File: src/rtl/clock_monitor.sv
// clock_monitor: measures the period and high time of async `in` on `clock`, checks both against EXP_* +/- TOL, flags a stalled input.
// Edge detect takes 3 edges; results land one cycle after the closing rise; no backpressure. `CLKMON_STICKY_ERR_EN adds err_clr/sticky_err.
module clock_monitor #(
    parameter int CNT_W      = 16,
    parameter int EXP_PERIOD = 4,
    parameter int EXP_HIGH   = 1,
    parameter int TOL        = 0,
    parameter int TIMEOUT    = 1024
) (
    input  logic             clock,
    input  logic             reset_n,
    input  logic             in,
`ifdef CLKMON_STICKY_ERR_EN
    input  logic             err_clr,
    output logic             sticky_err,
`endif
    output logic [CNT_W-1:0] period,
    output logic [CNT_W-1:0] high_time,
    output logic             meas_valid,
    output logic             freq_ok,
    output logic             duty_ok,
    output logic             lost
);
    localparam int                IDLE_W   = $clog2(TIMEOUT);
    localparam logic [IDLE_W-1:0] IDLE_MAX = IDLE_W'(TIMEOUT - 1);
    localparam logic [CNT_W-1:0]  CNT_MAX  = {CNT_W{1'b1}};
    localparam logic [CNT_W-1:0]  EXP_P    = CNT_W'(EXP_PERIOD);
    localparam logic [CNT_W-1:0]  EXP_H    = CNT_W'(EXP_HIGH);
    localparam logic [CNT_W-1:0]  TOL_V    = CNT_W'(TOL);

    typedef enum logic [1:0] {S_IDLE, S_HIGH, S_LOW} state_t;

    state_t            state_q, state_d;
    logic              sync1_q, sync2_q, s_prev_q;
    logic              rise, fall, any_edge, timeout, meas;
    logic [CNT_W-1:0]  high_cnt_q, high_cnt_d;
    logic [CNT_W-1:0]  low_cnt_q, low_cnt_d;
    logic [CNT_W-1:0]  period_q, period_d;
    logic [CNT_W-1:0]  high_time_q, high_time_d;
    logic [CNT_W:0]    sum;
    logic [IDLE_W-1:0] idle_cnt_q, idle_cnt_d;
    logic              meas_valid_q, meas_valid_d;
    logic              freq_ok_q, freq_ok_d;
    logic              duty_ok_q, duty_ok_d;
    logic              lost_q, lost_d;

    function automatic logic within_tol(input logic [CNT_W-1:0] v, input logic [CNT_W-1:0] e);
        logic [CNT_W-1:0] diff;
        diff = (v >= e) ? (v - e) : (e - v);
        return diff <= TOL_V;
    endfunction

    always_ff @(posedge clock or negedge reset_n) begin
        if (!reset_n) begin
            sync1_q  <= 1'b0;
            sync2_q  <= 1'b0;
            s_prev_q <= 1'b0;
        end else begin
            sync1_q  <= in;
            sync2_q  <= sync1_q;
            s_prev_q <= sync2_q;
        end
    end

    assign rise     = sync2_q & ~s_prev_q;
    assign fall     = ~sync2_q & s_prev_q;
    assign any_edge = rise | fall;
    // A detected edge in the timeout cycle keeps the input alive.
    assign timeout  = ~any_edge & (idle_cnt_q == IDLE_MAX);
    assign meas     = (state_q == S_LOW) & rise;
    assign sum      = {1'b0, high_cnt_q} + {1'b0, low_cnt_q};

    always_ff @(posedge clock or negedge reset_n) begin
        if (!reset_n) state_q <= S_IDLE;
        else          state_q <= state_d;
    end

    always_comb begin
        state_d = state_q;
        if (timeout) begin
            state_d = S_IDLE;
        end else begin
            case (state_q)
                S_IDLE:  if (rise) state_d = S_HIGH;
                S_HIGH:  if (fall) state_d = S_LOW;
                S_LOW:   if (rise) state_d = S_HIGH;
                default: state_d = S_IDLE;
            endcase
        end
    end

    always_comb begin
        high_cnt_d   = high_cnt_q;
        low_cnt_d    = low_cnt_q;
        period_d     = period_q;
        high_time_d  = high_time_q;
        freq_ok_d    = freq_ok_q;
        duty_ok_d    = duty_ok_q;
        lost_d       = lost_q;
        meas_valid_d = meas;
        idle_cnt_d   = any_edge ? '0 :
                       (idle_cnt_q == IDLE_MAX) ? idle_cnt_q : idle_cnt_q + IDLE_W'(1);
        case (state_q)
            S_IDLE: begin
                if (rise) begin
                    high_cnt_d = CNT_W'(1);
                    low_cnt_d  = '0;
                end
            end
            S_HIGH: begin
                if (fall)                       low_cnt_d  = CNT_W'(1);
                else if (high_cnt_q != CNT_MAX) high_cnt_d = high_cnt_q + CNT_W'(1);
            end
            S_LOW: begin
                if (rise) begin
                    period_d    = sum[CNT_W] ? CNT_MAX : sum[CNT_W-1:0];
                    high_time_d = high_cnt_q;
                    freq_ok_d   = within_tol(period_d, EXP_P);
                    duty_ok_d   = within_tol(high_cnt_q, EXP_H);
                    high_cnt_d  = CNT_W'(1);
                    low_cnt_d   = '0;
                end else if (low_cnt_q != CNT_MAX) begin
                    low_cnt_d = low_cnt_q + CNT_W'(1);
                end
            end
            default: ;
        endcase
        if (rise) lost_d = 1'b0;
        // Measurements already taken are kept for inspection; only the verdicts drop.
        if (timeout) begin
            lost_d    = 1'b1;
            freq_ok_d = 1'b0;
            duty_ok_d = 1'b0;
        end
    end

    always_ff @(posedge clock or negedge reset_n) begin
        if (!reset_n) begin
            high_cnt_q   <= '0;
            low_cnt_q    <= '0;
            period_q     <= '0;
            high_time_q  <= '0;
            idle_cnt_q   <= '0;
            meas_valid_q <= 1'b0;
            freq_ok_q    <= 1'b0;
            duty_ok_q    <= 1'b0;
            lost_q       <= 1'b0;
        end else begin
            high_cnt_q   <= high_cnt_d;
            low_cnt_q    <= low_cnt_d;
            period_q     <= period_d;
            high_time_q  <= high_time_d;
            idle_cnt_q   <= idle_cnt_d;
            meas_valid_q <= meas_valid_d;
            freq_ok_q    <= freq_ok_d;
            duty_ok_q    <= duty_ok_d;
            lost_q       <= lost_d;
        end
    end

`ifdef CLKMON_STICKY_ERR_EN
    logic sticky_q, sticky_d;

    // Set takes priority over clear so a coincident error is never dropped.
    always_comb begin
        sticky_d = sticky_q;
        if (err_clr) sticky_d = 1'b0;
        if ((meas_valid_q && !(freq_ok_q && duty_ok_q)) || (lost_d && !lost_q)) sticky_d = 1'b1;
    end

    always_ff @(posedge clock or negedge reset_n) begin
        if (!reset_n) sticky_q <= 1'b0;
        else          sticky_q <= sticky_d;
    end

    assign sticky_err = sticky_q;
`endif

    assign period     = period_q;
    assign high_time  = high_time_q;
    assign meas_valid = meas_valid_q;
    assign freq_ok    = freq_ok_q;
    assign duty_ok    = duty_ok_q;
    assign lost       = lost_q;

endmodule

File: config.mk
export PLATFORM = ihp-sg13g2
export DESIGN_NAME = clock_monitor
export DESIGN_NICKNAME = d
export VERILOG_FILES = /design/src/rtl/clock_monitor.sv
export SDC_FILE = /design/constraint.sdc
export NUM_CORES = 1
export LEC_CHECK = 0
export BUFFER_PORTS_ARGS = -buffer_cell sg13g2_buf_2
export CAP_MARGIN = 20
export CORE_ASPECT_RATIO = 1.1
export CORE_UTILIZATION = 30
export CTS_CLUSTER_SIZE = 7
export DETAILED_ROUTE_END_ITERATION = 10
export SETUP_SLACK_MARGIN = 0.4
export SLEW_MARGIN = 30
export SYNTH_ARGS = -nofsm -noshare
export SYNTH_HDL_FRONTEND = slang
export SYNTH_SLANG_ARGS = --single-unit
File: constraint.sdc
create_clock -name clock -period 2.5 [get_ports clock]
set_input_delay 0.25 -clock clock [delete_from_list [all_inputs] [get_ports clock]]
set_output_delay 0.25 -clock clock [all_outputs]
set_load 0.01 [all_outputs]
==> summary.md, run 1 <==
| Metric | Value |
|---|---|
| R2r endpoint | high_cnt_q[12] |
| P&R area growth vs syn | 8.96% |
| Initial core utilization | 30.6% |
| Max-slew headroom at the worst pin | 89.5% |
| Pleak | 1310 nW |
| Share of cells above drive strength 1 | 12.3% |
| Reg clk slew, reported paths | 0.03 ns |
| Bufs on Longest Clock Path | 2 |
| CTS H-tree lvls | 4 |
| Arrival time worst endpoint | 2.14 ns |
| Hold Path Class | in2async |
| Worst reg2reg path depth | 10 |
| Number of fill cells | 1999 |
| Nets | 660 |
| # rows | 48 |
| Synth unique cells | 37 |
| Worst-path cell chain | and3_2 -> and4_1 -> and4_2 -> and3_2 -> and2_2 -> nand4_1 -> a21oi_2 -> buf_2 -> o21ai_1 -> o21ai_1 |
| Critical R2R Launch | high_cnt_q[1] |
| Fin Clk Skew | slightly below 0.01 ns |
| Critical Path RT | 2.66 ns |
| Chip height | ~220 um |
| Maximum VDD drop | 4.18 mV |
| RSZ-0062 raised after global routing | true |
| DP Cell Count | 632 |
| Routed WL | 17000 um |
| Well Taps | 0 |
| Synthesized Nets | 603 |
| Syn Area/Cell | 15.5 um^2 |
| Crit end category | flop |
| GRT Util Overall | 5.18% |
| Num CTS Buffers | 17 |
| Synth warn | 1 |
| Least-Margin Pin Slew | 0.263 ns |
| Setup Viol. Count Final | 0 |
| Max stage delay on crit path | 0.24 ns |
| Max-fanout violation count | 1 |
| Failing checks | fanout limit |
| Worst setup SP type | flop |
| GPL Wtd Cong | 0.467 |
| Routed Antenna Nets | 0 |
| Initial drt markers | 265 |
| Width of the die | 203 um |
| Tcrit/Tclk final | 79.5% |
| Outcome | finished, violations left |
| Area of the core | 30300 um^2 |
| Synth Instances | 600 |
| Hpwl dp | 13100 um |
| Cell area after synthesis | between 9000 and 10000 um^2 |
| Synth Register Bits | 83 |
| Skew-Pair Late Insertion Delay | 0.30 ns |
| Post-synthesis sequential area ratio | a little over two fifths |
| Final min period | 1.99 ns |
| Via count | 4285 |
| Initial antenna violation count | 0 |
| Vias in the first global route | 4164 |
| Post-route DRC | 0 |
| Post-route insts no fill | approximately 670 |
| Pin count of the biggest net entering global routing | 17 |
| Number of I/O pins | 39 |
| WHS | roughly 0.12 ns |
| Power, Total | 4.06 mW |
| Antenna diodes | 0 |
| CTS Root Cell | buf_8 |
| Final number of max-transition violations | 0 |
| Num Clock Sinks | 83 |
| Detailed Routing Iterations Pass 1 | 4 |
| FF-to-FF setup slack | 0.51 ns |
| Global-route wire length before repair | roughly 27000 um |
| Final hold violations | 0 |
| GR Overflow Total | 0 |
| Critical path class | reg2reg |
| Die area | 44500 um^2 |
| Largest fanout on the critical path | 7 |
| Setup crit end | high_cnt_q[12] |
| Port Buffer Count | 38 |
| Vias/cell | about 6.4 |
| CP Launch Point | high_cnt_q[1] |
| Peak Freq | between 500 and 600 MHz |
| CTS tree | built |
| Total negative slack | 0 ns |
| CP max stage cell | dfrbpq_1 |
| PD cells | slightly above 400 nW/um^2 |
| Max-Cap Viols | 0 |
| Routed len/inst | 25.5 um |
[critical path, delay by kind of cell (launching register included)]
family	cells	cell delay [ns]
and+or+nand+nor	6	1.12
DFF	1	0.24
AOI/OAI and AO/OA	3	0.32
buffers and inverters	1	0.17
[what timing repair did]
| item | 4_1_cts | 5_1_grt |
|---|---|---|
| setup buffers | 2 | 3 |
| hold buffers | 0 | 1 |
| pin swaps | 2 | 2 |
| endpoints found under the setup margin | 8 | 34 |
| resized for setup | 0 | 16 |
| hold endpoints to repair | 0 | 1 |
[final cells by class]
cell class / instances / area [um^2] / share of cell area, %
Clock buffer: 17 / 749 / 7.42
Clock inverter: 13 / 70.8 / 0.700
Inverter: 19 / 103 / 1.02
Multi-Input combinational cell: 438 / 4310 / 42.6
Sequential cell: 83 / 4070 / 40.3
Timing Repair Buffer: 98 / 806 / 7.97
[power breakdown]
group | switching [mW] | internal, mW | total, mW
Combinational | 0.309 | 0.224 | 0.533
Clock | 0.444 | 0.972 | 1.42
Sequential | 0.0895 | 2.02 | 2.11
Total | 0.843 | 3.22 | 4.06
[placed cells by master (no fill, tap or decap), types with 4 or more instances in the layout]
cell type / count
a21o_1: 13
nand4_1: 7
a22oi_1: 4
and3_1: 9
a221oi_1: 6
buf_16: 16
a21oi_1: 35
dfrbpq_1: 81
nor4_1: 7
buf_2: 47
xor2_1: 11
nor2_1: 57
xnor2_1: 19
nand3b_1: 4
o21ai_1: 85
buf_1: 50
and4_2: 4
inv_1: 32
and4_1: 4
nand2b_1: 12
nand3_1: 32
mux2_1: 13
nor2b_1: 5
and2_1: 17
nand2_1: 66
or2_1: 4
nor3_1: 9
[flip-flops by register name (all words and copies together), names as in the netlist]
name,cells
sync1_q,1
meas_valid,1
period,16
high_time,16
high_cnt_q,16
low_cnt_q,16
duty_ok,1
s_prev_q,1
state_q,2
idle_cnt_q,10
lost,1
sync2_q,1
freq_ok,1
[metal layers]
metal | track usage (%) | wire length (um) | vias up
Metal5 | 0 | 40 | -
Metal4 | 0 | 715 | 2
Metal3 | 8.26 | 7750 | 94
Metal2 | 13.0 | 8540 | 1956
Metal1 | - | - | 2233
[through the flow]
stage / utilization, % / instance area, um^2 / setup WS, ns
after global placement: 30.4 / 9200 / 0.362
final: 33.3 / 10100 / 0.513
after global routing: 33.3 / 10100 / 0.399
after detailed placement: 30.4 / 9200 / 0.320
after floorplan: - / 9270 / 0.592
after CTS: 33.1 / 10000 / 0.420
[logic make-up (layout without fill, tap and decap cells)]
group                  after synthesis  count (layout)  share of synthesized area [%]
AO/OA/AOI/OAI                      146             146                           15.4
XOR/XNOR                            30              30                           4.70
AND/OR/NAND/NOR                    249             249                           23.7
multiplexers                        13              13                           2.54
buffers and inverters               79             147                           9.80
flip-flops                          83              83                           43.8
[how the worst min path moves through the flow]
stage / cells past startpoint / startpoint / slack [ns] / endpoint
floorplan: 0 / sync1_q / 0.18 / sync2_q
global placement: 0 / sync1_q / 0.18 / sync2_q
detailed placement: 0 / sync1_q / 0.18 / sync2_q
CTS: 1 / in / 0.03 / sync1_q
global route: 1 / reset_n / 0.06 / period[14]
finish: 1 / reset_n / 0.12 / period[14]
[Yosys cell counts]
library cell	number	area [um^2]
o21ai_1	85	771
dfrbpq_1	83	4070
nand2_1	66	479
nor2_1	57	414
a21oi_1	35	318
nand3_1	32	290
buf_1	25	181
inv_1	19	103
xnor2_1	19	276
and2_1	17	154
buf_4	15	218
a21o_1	13	165
buf_8	13	307
mux2_1	13	236
nand2b_1	12	109
xor2_1	11	160
and3_1	10	127
nor3_1	9	81.6
and4_1	8	116
nand4_1	7	76.2
nor4_1	7	76.2
a221oi_1	6	87.1
buf_2	6	54.4
nor2b_1	5	45.4
a22oi_1	4	43.4
nand3b_1	4	50.8
or2_1	4	36.3
a21oi_2	3	43.5
or3_1	3	38.1
nor2_2	2	21.8
and2_2	1	10.9
and3_2	1	12.7
buf_16	1	45.4
nand2_2	1	10.9
nor3_2	1	16.3
nor4_2	1	21.8
or2_2	1	10.9
Power figures use the tool's default switching activity.
==> run 2, diff against run 1 <==
==> constraint.sdc (replaced) <==
create_clock -name clock -period 1.65 [get_ports clock]
set_input_delay 0.165 -clock clock [delete_from_list [all_inputs] [get_ports clock]]
set_output_delay 0.165 -clock clock [all_outputs]
set_load 0.01 [all_outputs]
==> run 2 against run 1 <==
Effect of this change:
- the flow finishes with violations (fanout limit, setup timing)
- sequential share of layout area shrank 5.7 points
- clock power is 51% higher
- final area up 17%
- clock-buffer cell count stayed put
- critical path depth rose by 8
- global-route usage grew 0.63 points
- worst hold slack better by 0.067 ns
- sequential power up 52%
- critical endpoint is now period[9]
- wire length rose by 14%
- largest cell class unchanged
==> summary.md, run 2 (synthesized netlist as in run 1, its figures left out) <==
| Metric | Value |
|---|---|
| CTS tree | built |
| Post-route DRC | 0 |
| Reg clk slew, reported paths | 0.03 ns |
| Least-Margin Pin Slew | ~0.26 ns |
| Max-Cap Viols | 0 |
| Max-fanout violation count | 1 |
| Largest fanout on the critical path | 4 |
| Share of cells above drive strength 1 | 20.3% |
| CTS H-tree lvls | 4 |
| Wl on Metal2 | 10500 um |
| Final number of max-transition violations | 0 |
| Combinational share of power | between 10% and 20% |
| Initial drt markers | 242 |
| P&R area growth vs syn | 28.0% |
| Maximum VDD drop | about 13 mV |
| Sw Share | 21.5% |
| Num CTS Buffers | 17 |
| Antenna diodes | 0 |
| Number of I/O pins | 39 |
| Metal4 Wirelength | 898 um |
| GRT Util Overall | 5.81% |
| Pin count of the biggest net entering global routing | 17 |
| Vias/cell | 5.84 |
| Port Buffer Count | 38 |
| GPL Wtd Cong | 0.468 |
| Via count | 4945 |
| Setup slack after layout | -0.208 ns |
| Hold Path Class | reg2reg |
| Well Taps | 0 |
| Detailed Routing Iterations Pass 1 | 5 |
| CTS Root Cell | buf_8 |
| Arrival time worst endpoint | 2.04 ns |
| Max-slew headroom at the worst pin | about nine tenths |
| Routed len/inst | roughly 23 um |
| Nets | 839 |
| Pleak | 1220 nW |
| Post-route insts no fill | roughly 850 |
| Crit end category | flop |
| Failing checks | fanout limit, setup timing |
| Critical path class | reg2reg |
| Chip height | ~220 um |
| Seq pwr share | 49.5% |
| RSZ-0062 raised after global routing | true |
| PD cells | 545 nW/um^2 |
| WHS | 0.192 ns |
| Commonest non-fill, non-tap cell in the layout | buf_1 |
| Metal3 WL post-DR | roughly 8000 um |
| Num Clock Sinks | just over 80 |
| Final hold violations | 0 |
| DP Cell Count | 739 |
| Bufs on Longest Clock Path | 2 |
| Worst setup SP type | flop |
| Final min period | between 1.5 and 2 ns |
| Vias in the first global route | 4730 |
| Total negative slack | -2.62 ns |
| Routed Antenna Nets | 0 |
| Global-route wire length before repair | 29800 um |
| Initial core utilization | 30.6% |
| Int Pwr | 5.08 mW |
| Fin Clk Skew | 0.00658 ns |
| Hpwl dp | 14400 um |
| Commonest non-fill, non-tap cells in the layout | buf_1, o21ai_1, buf_2 |
| Area of the core | 30300 um^2 |
| Peak Freq | around 540 MHz |
| Initial antenna violation count | 0 |
| Critical Path RT | 1.84 ns |
| Die area | 44500 um^2 |
| Routed WL | 19400 um |
| Tcrit/Tclk final | 113% |
| GR Overflow Total | 0 |
| # rows | 48 |
| FF-to-FF setup slack | -0.21 ns |
| Outcome | finished, violations left |
| Switching power | 1.39 mW |
| Width of the die | 203 um |
| Skew-Pair Late Insertion Delay | 0.30 ns |
| Setup Viol. Count Final | 32 |
| Clock power share | between 30% and 40% |
## run 2: cell count changes in the layout (fill, tap and decap cells not counted), sizes merged
cell	change
buf	+179
## run 2: through the flow
| stage | worst slack [ns] | cell area, um^2 | utilization [%] | total power, mW |
|---|---|---|---|---|
| finish | -0.208 | 11900 | 39.2 | 6.48 |
| global route | -0.316 | 11900 | 39.2 | 6.72 |
| CTS | -0.0279 | 11600 | 38.2 | 6.48 |
| detailed placement | -0.106 | 10200 | 33.6 | 4.24 |
| global placement | -0.0776 | 10200 | 33.6 | 4.23 |
| floorplan | -0.125 | 9400 | - | 3.93 |
## run 2: worst paths after layout
path                                     from       endpoint  depth (start not counted)
worst max-delay path            high_cnt_q[7]      period[9]                         18
worst min-delay path                  sync1_q        sync2_q                          0
worst max register to register  high_cnt_q[7]      period[9]                         18
worst min register to register        sync1_q        sync2_q                          0
max in group asynchronous             reset_n     period[14]                          3
min in group asynchronous             reset_n  idle_cnt_q[5]                          2
## run 2: critical path, cell delays in order, from the launching register on
cell and delay [ns]:
dfrbpq_2 0.20, xor2_1 0.13, buf_1 0.09, nand3_1 0.13
buf_1 0.10, buf_1 0.07, buf_1 0.07, buf_1 0.06
buf_1 0.07, buf_1 0.07, buf_1 0.06, buf_1 0.07
buf_2 0.08, nor3_2 0.08, nor2_1 0.06, mux2_1 0.11
a21o_1 0.14, a21o_1 0.13, nand2_2 0.03
## run 2: power by group through the flow
stage / combinational, mW / clock (mW) / sequential (mW)
3_3_place_gp: 1.02 / 0 / 3.21
4_1_cts: 1.09 / 2.19 / 3.20
5_1_grt: 1.23 / 2.26 / 3.23
3_5_place_dp: 1.03 / 0 / 3.21
6_report: 1.12 / 2.15 / 3.20
2_1_floorplan: 0.731 / 0 / 3.20
## run 2: cell type report
class	count	area, um^2
repair buffers	277	2360
flip-flops and latches	83	4100
multi-input cells	438	4480
fillers	1914	18400
inverters	19	105
clock inverters	13	70.8
clock buffers	17	749
## run 2: layer usage
metal / track usage, % / vias to the layer above / part of all wire [%]
Metal2: 15.0 / 2208 / 54
Metal4: 0.131 / 0 / 4.6
Metal3: 8.82 / 145 / 41
Metal1: - / 2592 / -
Metal5: 0 / - / 0
## run 2: what timing repair did
action,4_1_cts,5_1_grt
resized for setup,45,32
pin swaps,35,41
hold buffers,1,0
gates cloned,0,0
hold endpoints to repair,1,0
setup buffers,58,19
setup endpoints to repair,64,67
==> run 3, diff against run 2 <==
--- a/config.mk
+++ b/config.mk
@@ -7,7 +7,7 @@
 export LEC_CHECK = 0
 export BUFFER_PORTS_ARGS = -buffer_cell sg13g2_buf_2
 export CAP_MARGIN = 20
-export CORE_ASPECT_RATIO = 1.1
+export CORE_ASPECT_RATIO = 0.75
 export CORE_UTILIZATION = 30
 export CTS_CLUSTER_SIZE = 7
 export DETAILED_ROUTE_END_ITERATION = 10
==> run 3 against run 2 <==
Effect of this change:
- the flow still finishes with violations (fanout limit, setup timing)
- setup slack better by 0.087 ns
- clock power is 3% higher
- wire length is 3.6% higher
- power is 0.75% higher
- flip-flop and latch count stayed put
- critical endpoint is now high_cnt_q[2]
- largest power group unchanged
==> summary.md, run 3 (synthesized netlist as in run 1, its figures left out) <==
| Metric | Value |
|---|---|
| CTS H-tree lvls | 4 |
| Nets | 793 |
| Number of I/O pins | 39 |
| Tcrit/Tclk final | 107% |
| Skew-Pair Late Insertion Delay | around 0.30 ns |
| GR Overflow Total | 0 |
| Via count | 4679 |
| Share of cells above drive strength 1 | 20.3% |
| Area taken by multi-input logic gates | 4470 um^2 |
| Failing checks | fanout limit, setup timing |
| Metal3 WL post-DR | 11100 um |
| Final number of max-transition violations | 0 |
| Max-Cap Viols | 0 |
| Crit end category | flop |
| Final hold violations | 0 |
| Max-fanout violation count | 1 |
| Least-Margin Pin Slew | 0.289 ns |
| Metal4 Wirelength | between 200 and 250 um |
| Number of fill cells | 1920 |
| Port Buffer Count | 38 |
| Num CTS Buffers | 17 |
| Worst reg2reg path depth | 12 |
| Wl on Metal2 | 8730 um |
| Initial core utilization | 31.1% |
| Width of the die | 238 um |
| CP Launch Point | high_cnt_q[0] |
| Commonest non-fill, non-tap cell in the layout | buf_1 |
| GRT Util Overall | 5.98% |
| Hold Path Class | in2async |
| CTS Root Cell | buf_8 |
| GPL Wtd Cong | 0.494 |
| Initial antenna violation count | 0 |
| Worst setup SP type | flop |
| Fin Clk Skew | 0.00669 ns |
| Final min period | between 1.5 and 2 ns |
| Chip height | 187 um |
| CTS tree | built |
| Setup Viol. Count Final | 31 |
| Die area | about 45000 um^2 |
| Setup crit end | high_cnt_q[2] |
| FF-to-FF setup slack | -0.12 ns |
| Commonest non-fill, non-tap cells in the layout | buf_1, o21ai_1, dfrbpq_1 |
| Routed len/inst | 25.0 um |
| Pleak | 1210 nW |
| PD cells | 566 nW/um^2 |
| Setup slack after layout | -0.121 ns |
| Antenna diodes | 0 |
| Well Taps | 0 |
| Critical path class | reg2reg |
| Initial drt markers | 168 |
| Final core occ | 38.6% |
| Critical R2R Launch | high_cnt_q[0] |
| Peak Freq | 565 MHz |
| P&R area growth vs syn | 24.2% |
| Vias in the first global route | 4852 |
| Global-route wire length before repair | between 30000 and 40000 um |
| Reg clk slew, reported paths | 0.03 ns |
| Hpwl dp | roughly 15000 um |
| Outcome | finished, violations left |
| Routed Antenna Nets | 0 |
| Maximum VDD drop | 16.0 mV |
| Area of the core | around 30000 um^2 |
| Detailed Routing Iterations Pass 1 | 6 |
| Register area | 4100 um^2 |
| Pin count of the biggest net entering global routing | 17 |
| DP Cell Count | 726 |
| RSZ-0062 raised after global routing | true |
| Largest fanout on the critical path | 6 |
| Max-slew headroom at the worst pin | between 80% and 90% |
| Post-route DRC | 0 |
| Bufs on Longest Clock Path | 2 |
| Vias/cell | around 5.8 |
| Power, Total | 6.52 mW |
| Num Clock Sinks | slightly above 80 |
| Post-route insts no fill | 803 |
| R2r endpoint | high_cnt_q[2] |
| # rows | 39 |
| Arrival time worst endpoint | 1.95 ns |
| Critical Path RT | approximately 1.8 ns |
| Routed WL | 20100 um |
-- run 3: per-layer routing --
| layer | track usage (%) | part of all wire, % | vias to the layer above |
|---|---|---|---|
| Metal4 | 0 | 1.1 | 0 |
| Metal1 | - | - | 2505 |
| Metal5 | 0 | 0 | - |
| Metal2 | 11.6 | 44 | 2123 |
| Metal3 | 12.2 | 55 | 51 |
-- run 3: worst min-delay path by stage --
| stage | slack [ns] | startpoint | to | cells after the start |
|---|---|---|---|---|
| after floorplan | 0.18 | sync1_q | sync2_q | 0 |
| after global placement | 0.19 | sync1_q | sync2_q | 0 |
| after detailed placement | 0.19 | sync1_q | sync2_q | 0 |
| after CTS | 0.08 | reset_n | period[15] | 1 |
| after global routing | 0.07 | reset_n | period[15] | 1 |
| final | 0.1 | reset_n | period[15] | 1 |
-- run 3: critical path, cell delays in order, from the launching register on --
cell	delay, ns
dfrbpq_2	0.21
buf_1	0.08
and3_1	0.13
and4_1	0.18
and4_1	0.17
and3_2	0.14
and2_2	0.11
nand4_1	0.14
buf_1	0.12
nand2_2	0.08
or2_2	0.12
a22oi_1	0.08
a21oi_2	0.07
-- run 3: cell type report --
cell class	instances	area share, %
Multi-Input combinational cell	438	38.8
Sequential cell	83	35.6
Timing Repair Buffer	231	17.4
Clock buffer	19	6.63
Inverter	19	0.914
Clock inverter	13	0.614
-- run 3: per-stage QoR --
| step | TNS (ns) | worst slack (ns) | cell area [um^2] | hold slack (ns) |
|---|---|---|---|---|
| 2_1_floorplan | -1.89 | -0.125 | 9400 | 0.184 |
| 3_3_place_gp | -0.811 | -0.0578 | 10000 | 0.185 |
| 3_5_place_dp | -2.16 | -0.128 | 10000 | 0.185 |
| 4_1_cts | -0.454 | -0.0502 | 11300 | 0.0756 |
| 5_1_grt | -6.74 | -0.222 | 11500 | 0.0678 |
| 6_report | -1.33 | -0.121 | 11500 | 0.0952 |
-- run 3: power breakdown --
part	total, mW	internal [mW]	switching [mW]
registers	3.21	3.08	0.133
clock network	2.21	1.49	0.724
logic	1.10	0.514	0.582
-- run 3: timing repair --
| item | CTS | global route |
|---|---|---|
| hold endpoints to repair | 1 | 0 |
| pin swaps | 48 | 27 |
| setup buffers | 28 | 16 |
| hold buffers | 1 | 0 |
| endpoints found under the setup margin | 70 | 69 |
| resized for setup | 47 | 18 |
